$ cat src/rtl/nbits_pkg.sv
// nbits_pkg: shared state encoding and default width for the N-bit datapath blocks
package nbits_pkg;
  typedef enum logic {FILL = 1'b0, HOLD = 1'b1} state_t;
  localparam int NBITS_DEFAULT = 4;
endpackage

$ cat src/rtl/mod_n_counter.sv
// mod_n_counter: bit counter with clear, increment and terminal (count == N-1) flag
module mod_n_counter #(
  parameter int N  = 4,
  parameter int CW = $clog2(N + 1)
) (
  input  logic          clk,
  input  logic          rst,
  input  logic          inc,
  input  logic          clr,
  output logic [CW-1:0] count,
  output logic          term
);
  logic [CW-1:0] count_q, count_d;
  // Reset and clear dominate increment
  always_comb count_d = clr ? '0 : inc ? count_q + CW'(1) : count_q;
  // Count register
  always_ff @(posedge clk) count_q <= rst ? '0 : count_d;
  assign count = count_q;
  assign term  = count_q == CW'(N - 1);
endmodule

$ cat src/rtl/serial_to_parallel_nbits.sv
// serial_to_parallel_nbits: collects N serial bits MSB-first and hands the word off via valid/ready
module serial_to_parallel_nbits
  import nbits_pkg::*;
#(
  parameter int N  = NBITS_DEFAULT,
  parameter int CW = $clog2(N + 1)
) (
  input  logic          clk,
  input  logic          rst,
  input  logic          clear,
  input  logic          in_valid,
  input  logic          in_bit,
  output logic          in_ready,
  output logic          out_valid,
  input  logic          out_ready,
  output logic [N-1:0]  out_word,
  output logic [CW-1:0] bit_count
);
  state_t       state_q, state_d;
  logic [N-1:0] word_q, word_d;
  logic         accept, hs, term;
  assign accept = in_valid && state_q == FILL;
  assign hs     = out_ready && state_q == HOLD;
  mod_n_counter #(.N(N), .CW(CW)) u_cnt (
    .clk  (clk),
    .rst  (rst),
    .inc  (accept),
    .clr  (clear || hs),
    .count(bit_count),
    .term (term)
  );
  // Next state and shifted word; clear or handshake zero the word so FILL shows a zero-padded partial
  always_comb begin
    state_d = (clear || hs) ? FILL : (accept && term) ? HOLD : state_q;
    word_d  = (clear || hs) ? '0 : accept ? {word_q[N-2:0], in_bit} : word_q;
  end
  // State and shift registers
  always_ff @(posedge clk) begin
    state_q <= rst ? FILL : state_d;
    word_q  <= rst ? '0 : word_d;
  end
  assign in_ready  = state_q == FILL;
  assign out_valid = state_q == HOLD;
  assign out_word  = word_q;
endmodule

$ cat config.mk
export PLATFORM = ihp-sg13g2
export DESIGN_NAME = serial_to_parallel_nbits
export DESIGN_NICKNAME = d
export VERILOG_FILES = /design/src/rtl/nbits_pkg.sv /design/src/rtl/mod_n_counter.sv /design/src/rtl/serial_to_parallel_nbits.sv
export SDC_FILE = /design/constraint.sdc
export NUM_CORES = 1
export LEC_CHECK = 0
export BUFFER_PORTS_ARGS = -buffer_cell sg13g2_buf_1
export CORE_AREA = 20 20 83 86
export CTS_CLUSTER_SIZE = 7
export DETAILED_ROUTE_END_ITERATION = 7
export DIE_AREA = 0 0 103 106
export PLACE_DENSITY = 0.39
export SLEW_MARGIN = 20
export SYNTH_ARGS = -nofsm -noshare
export SYNTH_HDL_FRONTEND = slang
export SYNTH_HIERARCHICAL = 1
export SYNTH_SLANG_ARGS = --single-unit
$ cat constraint.sdc
create_clock -name clk -period 1.5 [get_ports clk]
set_input_delay 0.15 -clock clk [delete_from_list [all_inputs] [get_ports clk]]
set_output_delay 0.15 -clock clk [all_outputs]
set_load 0.03 [all_outputs]
After elaboration in Yosys (flattened, before gate mapping)
Index checks and enable logic that the tools add are counted.
Word-level totals
  register bits: 8
  bits in latches: 0
  RAM bits: 0
  bits in read-only memories: 0
  bits of input ports: 6
  output and inout bits: 9
  word-level logic and storage cells: 11
  memories kept: 0
Operators by class
  $add $sub $neg: 1
  $mul: 0
  divide/modulo/power cells: 0
  $lt $le $gt $ge: 0
  equal/unequal tests: 1
  shift-type cells: 0
  multiplexer cells: 0
  bitwise gates (word level): 1
  reductions and logical operators: 5
Operator list (number)
  $add 3x1->3 const B: 1
  $eq 3x2->1 const B: 1
  $logic_and 1x1->1: 3
  $reduce_or 2->1: 1
  $logic_or 1x1->1: 1
  $not 1->1: 1

Depth between registers and ports, before layout
Gate-level depths: netlist (run 1).
  depth after elaboration: 3
  mapped depth: 4
  depth with buffers taken out: 4

Modules after synthesis
The synthesis (run 1) kept the hierarchy.
Modules (own cells, without submodules)
  serial_to_parallel_nbits: times used 1, cells an instance 21, area an instance 424.6 µm², seq. area each 244.9 µm²
  mod_n_counter: times used 1, cells an instance 14, area an instance 263.1 µm², seq. area each 147.0 µm²

Worst setup path before layout (run 1)
Ideal clock, no wire load.
  path type: register to register
  from: register state_q, in the netlist out_valid
  to: register u_cnt.count_q[2], in the netlist u_cnt/count[2]
  arrival time: 722 ps
  setup slack: 652 ps
  cell stages (with the launch flop): 5
  period minus slack after synthesis: 848 ps
  cells stage by stage: dfrbpq_1 > nor2b_2 > nand3_1 > xor2_1 > nor3_2
On the way
  elaborated cells on any way between the ends: 5
  classes of those cells: 1 x bitwise; 4 x reduce/logical
RTL lines
  start: declaration: RTL line serial_to_parallel_nbits.sv:19  | state_t state_q, state_d;
  start signal: assignment: RTL line serial_to_parallel_nbits.sv:39  | state_q <= rst ? FILL : state_d;
  $not 1->1: RTL line serial_to_parallel_nbits.sv:22  | assign accept = in_valid && state_q == FILL;
  $logic_and 1x1->1: RTL line serial_to_parallel_nbits.sv:22
  net accept: RTL line serial_to_parallel_nbits.sv:21  | logic accept, hs, term;
  end signal: assignment: RTL line mod_n_counter.sv:17  | always_ff @(posedge clk) count_q <= rst ? '0 : count_d;
  end: declaration: RTL line mod_n_counter.sv:13  | logic [CW-1:0] count_q, count_d;
The timed path passes the listed nets, and every way through them passes these cells.
A chain may end at the register's enable or synchronous reset.

Final worst setup path (run 1)
Same ends and word-level chain as after synthesis.

==> run metrics, run 1 <==
status complete, no violations; top cell family by delay on the critical path simple AND/OR/NAND/NOR gates; Multi-input gate area between 200 and 300 um^2; Worst EP arrival around 0.87 ns; WS Path Type reg2reg; DPL Wire Length about 1.1 mm; Tightest Pin Transition 0.1931 ns; Initial DRC Count 5; top routing layer used Metal3; WP buf/inv 0; CTS root buf buf_2; CTS tree built; ys flop type dfrbpq_1; n_taps 0; max-cap violations 0; mapped cell area 687.7 um^2; sequential share of the synthesized area 56.99%; Pre-Repair DR Iteration Count 2; CTS max path bufs 2; Clock Pin Slew Worst Setup and Hold Paths about 0.050 ns; relative slew slack between 90% and 100%; Ant. Diodes 0; gr usage total under 10%; critical path capture point type flip-flop; Post-Layout Inst Area approximately 860 um^2; DR DRC count 0; crit path cell chain nor2b_2, nand3_1, xor2_1, nor3_2; path depth of the worst reg2reg path 4; routed vias approximately 290; vias per cell 4.931; Seq. cell area between 300 and 400 um^2; max-fanout violation count 0; Slew Viols, Final 0; pin count of the biggest net entering global routing 8; post-CTS resize count 0; hold_buf cts 0; Final period util between 50% and 60%; fin worst setup slack around 0.66 ns; Placer Congestion 0.4964; Yosys warning count 4; crit start category flip-flop; Initial Util a little under a fifth; CTS H-Tree Depth 1; slowest stage delay, CP 0.22 ns; Worst Hold Class in2reg; # nets final between 60 and 70; routed length on Metal3 663 um; WP depth 4; CP Max Fanout 7; # port buffers 14; Leakage 182.3 nW; pre-CTS WS roughly 0.6 ns; RSZ-0062 raised after global routing false; first-pass GRT wire length 2.066 mm; Clock Latency Late Sink roughly 0.15 ns; Metal4 wire length 0 um; Post-DRT Antenna Nets 0; Die Span Y 106 um; clock sinks 8; WL/cell about 22 um; Post-Place Cell Area roughly 830 um^2; number of global-route vias before repair around 330; Worst Skew 0.0007530 ns; highest clock rate 1186 MHz; Fin Hold WS between 0.15 and 0.2 ns; Hold Path Stages 2; Mapped Cells 35; die width just over 100 um; WP data required roughly 1.5 ns; #FFs+latches synth 8; core area between 0.003 and 0.004 mm^2; die area approximately 0.011 mm^2; Syn-to-layout area delta 25.07%; min cycle time layout 0.8429 ns; endpoints failing setup 0; VDD IR max about 1.3 mV; site row count 16; total CTS buffers 3; fillers roughly 280; power per cell area roughly 460 mW/mm^2; layout cell share with drive strength beyond 1 between 10% and 20%; syn_area_per_cell around 20 um^2; CP max stage cell dfrbpq_1; final wirelength around 1.3 mm; Final Hold Vio Count 0; IO Count 15; Post-CTS Setup Bufs 0; global route total overflow 0; DRT Metal2 WL slightly above 600 um; Netlist cell types 15; initial antenna violation count 0; post-route setup TNS 0 ns
power breakdown:
group	switching, mW	internal (mW)	total, mW
Clock	0.0419	0.0395	0.0815
Sequential	0.00177	0.291	0.293
Combinational	0.0134	0.0105	0.0239
Total	0.0571	0.341	0.398
cell usage in the layout (no fill, tap or decap), drive strengths merged:
| cell | instances |
|---|---|
| dfrbpq | 8 |
| xnor2 | 1 |
| and2 | 4 |
| a21oi | 2 |
| inv | 2 |
| nand2 | 2 |
| buf | 17 |
| nor2b | 3 |
| tiehi | 8 |
| mux2 | 4 |
| xor2 | 2 |
| nor2 | 1 |
| nand3 | 1 |
| nor3 | 3 |
worst paths after layout:
kind | startpoint | endpoint | slack [ns]
worst max-delay path | out_valid | u_cnt/count[2] | 0.66
worst min-delay path | rst | u_cnt/count[2] | 0.20
worst max register to register | out_valid | u_cnt/count[2] | 0.66
worst min register to register | out_valid | out_valid | 0.34
Yosys cell counts, types with 2 or more instances:
master    count  area [um^2]
tiehi         2        14.52
nor3_1        2        18.14
nor2b_2       2        25.40
nand2_1       2        14.52
a21oi_1       2        18.14
and2_1        4        36.29
inv_1         2        10.89
mux2_1        4        72.58
dfrbpq_1      8        391.9
xor2_1        2        29.03
registers in the layout (all words and copies together), names as in the netlist:
register and cells:
out_word 4, u_cnt/count 3, out_valid 1
cell type report:
cell class	count	share of cell area [%]
tie	8	6.751
clock buffer	3	3.165
timing repair buffer	14	11.81
inverter	2	1.266
sequential	8	45.57
multi-input combinational	23	31.43
kinds of logic (layout without fill, tap and decap cells):
| family | after synthesis | in the layout | synth area share, % |
|---|---|---|---|
| other cells | 2 | 8 | 2.111 |
| xor+xnor | 3 | 3 | 6.332 |
| compound gates | 2 | 2 | 2.639 |
| simple gates | 14 | 14 | 19.79 |
| buf+inv | 2 | 19 | 1.583 |
| flops | 8 | 8 | 56.99 |
| mux | 4 | 4 | 10.55 |
per-layer routing:
metal	track usage, %	vias up
Metal3	3.357	0
Metal5	0	-
Metal2	4.230	128
Metal1	-	158
Metal4	0	0
through the flow:
stage                     cells  power [mW]  utilization [%]
after floorplan              41      0.3128                -
after global placement       55      0.3211            22.07
after detailed placement     55      0.3208            22.07
after CTS                    58      0.4038            22.79
after global routing         58      0.4138            22.79
final                        58      0.3982            22.79
(Power assumes the default switching activity.)
==> run 2, diff against run 1 <==
==> constraint.sdc (replaced) <==
create_clock -name clk -period 0.8 [get_ports clk]
set_input_delay 0.08 -clock clk [delete_from_list [all_inputs] [get_ports clk]]
set_output_delay 0.08 -clock clk [all_outputs]
set_load 0.03 [all_outputs]
==> run metrics, run 2 (synthesis results as in run 1) <==
worst r2r src out_valid; part of the power in registers 70.8%; CTS H-Tree Depth 1; total power roughly 0.77 mW; CTS root buf buf_2; VDD IR max about 2.6 mV; Fin Hold WS about 0.13 ns; crit start category flip-flop; CP startpoint out_valid; Worst Hold Class in2reg; grt peak-use layer Metal2; global route total overflow 0; Metal2 Usage GRT between 3 and 4%; max FFs per register 4; Post-Layout Inst Area around 900 um^2; Placer Congestion just over 0.5; most frequent cells in the layout buf_1 (18), tiehi (8), dfrbpq_1 (7); Final Hold Vio Count 0; max-fanout violation count 0; # nets final 70; relative slew slack 94.39%; Multi-input gate area ~270 um^2; critical path endpoint out_word[0]; post-route setup TNS 0 ns; R2R Setup Slk between 0.06 and 0.07 ns; Final period util between 90 and 100%; DR DRC count 0; critical path capture point type flip-flop; Die Span Y 106 um; Post-Place Cell Area about 850 um^2; routed vias 282; Pre-Repair DR Iteration Count 2; number of global-route vias before repair approximately 320; path depth of the worst reg2reg path 4; Ant. Diodes 0; Clock Pin Slew Worst Setup and Hold Paths ~0.060 ns; Post-DRT Antenna Nets 0; Seq. cell area ~390 um^2; RSZ-0062 raised after global routing false; highest clock rate about 1400 MHz; max-cap violations 0; vias per cell 4.476; status complete, no violations; clock network power share 22.8%; IO Count 15; CTS tree built; min cycle time layout 0.7379 ns; Metal3 Usage GRT 3.127%; switching power about 0.12 mW; Leakage about 180 nW; commonest non-fill, non-tap cell in the layout buf_1; die area 0.01092 mm^2; hold_sp in_valid; clock sinks 8; site row count 16; internal power ~0.66 mW; final wirelength 1.214 mm; layout cell share with drive strength beyond 1 about an eighth; Worst Skew around 0.0055 ns; r2r endpoint out_word[0]; post-CTS resize count 0; pin count of the biggest net entering global routing 6; power per cell area 860.5 mW/mm^2; Core Util, Final between 20% and 30%; CTS max path bufs 2; Worst EP arrival approximately 0.79 ns; Syn-to-layout area delta 30.87%; CP Max Fanout 5; Net Sw Frac 15.24%; Metal4 Resource Use GR 0%; core area around 0.0038 mm^2; fillers about 270; endpoints failing setup 0; Tightest Pin Transition 0.1407 ns; Initial DRC Count 8; Clock Latency Late Sink 0.15 ns; # port buffers 14; total CTS buffers 3; Initial Util 18.22%; DPL Wire Length approximately 1.0 mm; WP data required 0.85 ns; first-pass GRT wire length approximately 1.9 mm; WL/cell roughly 19 um; Comb power frac 6.4%; Slew Viols, Final 0; die width around 100 um; initial antenna violation count 0; gr usage total 1.695%; WS Path Type reg2reg; n_taps 0
[run 2: repair_timing]
action / CTS / global route
setup buffers: 2 / 0
endpoints found under the setup margin: 1 / 0
hold buffers: 0 / 0
[run 2: how the worst min path moves through the flow]
stage                     cells after the start        endpoint
after CTS                                     3       out_valid
final                                         3       out_valid
after detailed placement                      3       out_valid
after global placement                        3       out_valid
after floorplan                               1  u_cnt/count[2]
after global routing                          2  u_cnt/count[2]
[run 2: power by group through the flow]
stage               logic (mW)  registers, mW  clock network (mW)
global route            0.0541          0.547               0.201
CTS                     0.0498          0.548               0.187
global placement        0.0471          0.557                   0
floorplan               0.0257          0.561                   0
finish                  0.0493          0.548               0.177
detailed placement      0.0470          0.557                   0
[run 2: cell type report]
class	count	area share, %
flip-flops and latches	8	43.75
multi-input cells	23	30.04
repair buffers	18	14.72
tie cells	8	6.452
clock buffers	4	3.831
inverters	2	1.210
[run 2: worst max-delay path, cell delays in order (launching register included)]
cell and delay [ns]:
dfrbpq_2 0.21, nor2b_2 0.07, buf_2 0.12, mux2_1 0.17, and2_1 0.07
[run 2: routing by layer]
metal	vias up	routed length, um
Metal5	-	0
Metal4	0	0
Metal1	169	-
Metal3	0	640
Metal2	113	574
[run 2: per-stage QoR]
step	cells	setup WS, ns
after detailed placement	57	0.005884
after global routing	63	0.01916
after floorplan	41	0.004933
after CTS	63	0.06108
after global placement	57	0.008066
final	63	0.06214
==> run 3, diff against run 2 <==
==> constraint.sdc (replaced) <==
create_clock -name clk -period 0.9 [get_ports clk]
set_input_delay 0.09 -clock clk [delete_from_list [all_inputs] [get_ports clk]]
set_output_delay 0.09 -clock clk [all_outputs]
set_load 0.03 [all_outputs]
==> run metrics, run 3 (synthesis results as in run 1) <==
initial antenna violation count 0; power per cell area about 780 mW/mm^2; IO Count 15; gr usage total between 1.5 and 2%; CTS max path bufs 2; n_taps 0; status complete, no violations; # nets final between 60 and 70; WS Path Type reg2reg; Worst EP arrival roughly 0.85 ns; Slew Viols, Final 0; most frequent cells in the layout buf_1 (15), dfrbpq_1 (8), tiehi (8), mux2_1 (4), and2_1 (4); endpoints failing setup 0; Die Span Y about 110 um; DR DRC count 0; Syn-to-layout area delta 26.12%; critical path capture point type flip-flop; fin worst setup slack around 0.083 ns; highest clock rate about 1200 MHz; routed vias around 270; WL/cell 21.71 um; Worst Hold Class in2reg; Final period util between 90% and 100%; CTS tree built; post-route setup TNS 0 ns; first-pass GRT wire length ~2 mm; total power ~0.67 mW; post-CTS resize count 0; VDD IR max 3.320 mV; Post-DRT Antenna Nets 0; commonest non-fill, non-tap cell in the layout buf_1; max FFs per register 4; Final Hold Vio Count 0; crit start category flip-flop; site row count 16; WP data required just over 0.9 ns; Leakage 182.4 nW; Placer Congestion 0.5023; CP Max Fanout 7; total CTS buffers 3; number of global-route vias before repair 310; Pre-Repair DR Iteration Count 2; pin count of the biggest net entering global routing 8; # port buffers 14; final wirelength 1.281 mm; Finished Layout Cells 59; max-cap violations 0; relative slew slack 93.20%; layout cell share with drive strength beyond 1 between 10% and 20%; Worst Skew between 0.004 and 0.005 ns; min cycle time layout approximately 0.82 ns; clock sinks 8; Ant. Diodes 0; die area between 0.01 and 0.015 mm^2; Initial Util 18.22%; Tightest Pin Transition about 0.17 ns; RSZ-0062 raised after global routing false; CTS H-Tree Depth 1; CTS root buf buf_2; vias per cell about 4.6; Clock Pin Slew Worst Setup and Hold Paths around 0.050 ns; core area between 0.003 and 0.004 mm^2; Placed Cells incl. Taps 56; Clock Latency Late Sink 0.15 ns; Initial DRC Count 7; die width approximately 100 um; global route total overflow 0; hold_buf cts 0; max-fanout violation count 0; pre-CTS WS 0.08921 ns; Post-CTS Setup Bufs 0
-- run 3: area by class of cell --
| type | instances | area [um^2] |
|---|---|---|
| Clock buffer | 3 | 27.22 |
| Fill cell | 274 | 2907 |
| Inverter | 2 | 10.89 |
| Multi-Input combinational cell | 23 | 270.3 |
| Sequential cell | 8 | 391.9 |
| Tie cell | 8 | 58.06 |
| Timing Repair Buffer | 15 | 108.9 |
-- run 3: final timing paths --
| check | startpoint | end | cells after the start | slack, ns |
|---|---|---|---|---|
| worst max-delay path | out_valid | u_cnt/count[2] | 4 | 0.08 |
| worst min-delay path | rst | u_cnt/count[2] | 2 | 0.14 |
| worst max register to register | out_valid | u_cnt/count[2] | 4 | 0.08 |
| worst min register to register | out_valid | out_valid | 2 | 0.34 |
-- run 3: report_power, final --
part | internal [mW] | total, mW | switching, mW
sequential | 0.484 | 0.487 | 0.00306
clock | 0.0660 | 0.145 | 0.0785
combinational | 0.0182 | 0.0404 | 0.0222
total | 0.568 | 0.672 | 0.104
-- run 3: routing by layer --
layer   global-route usage (%)  routed length (um)  vias up
Metal3                   3.061                 636        2
Metal1                       -                   -      160
Metal5                       0                   0        -
Metal2                   4.506                 634      109
Metal4                       0                  10        0
-- run 3: per-stage QoR --
step                      hold WS, ns  area (um^2)  utilization, %
after global placement         0.3025        840.1           22.26
final                          0.1401        867.3           22.98
after floorplan                0.1463        731.2               -
after detailed placement       0.3005        840.1           22.26
after CTS                      0.1304        867.3           22.98
after global routing           0.1431        867.3           22.98
-- run 3: worst max-delay path, cell delays in order, from the launching register on --
cell	delay (ns)
dfrbpq_1	0.22
nor2b_2	0.16
nand3_1	0.13
xor2_1	0.12
nor3_2	0.07
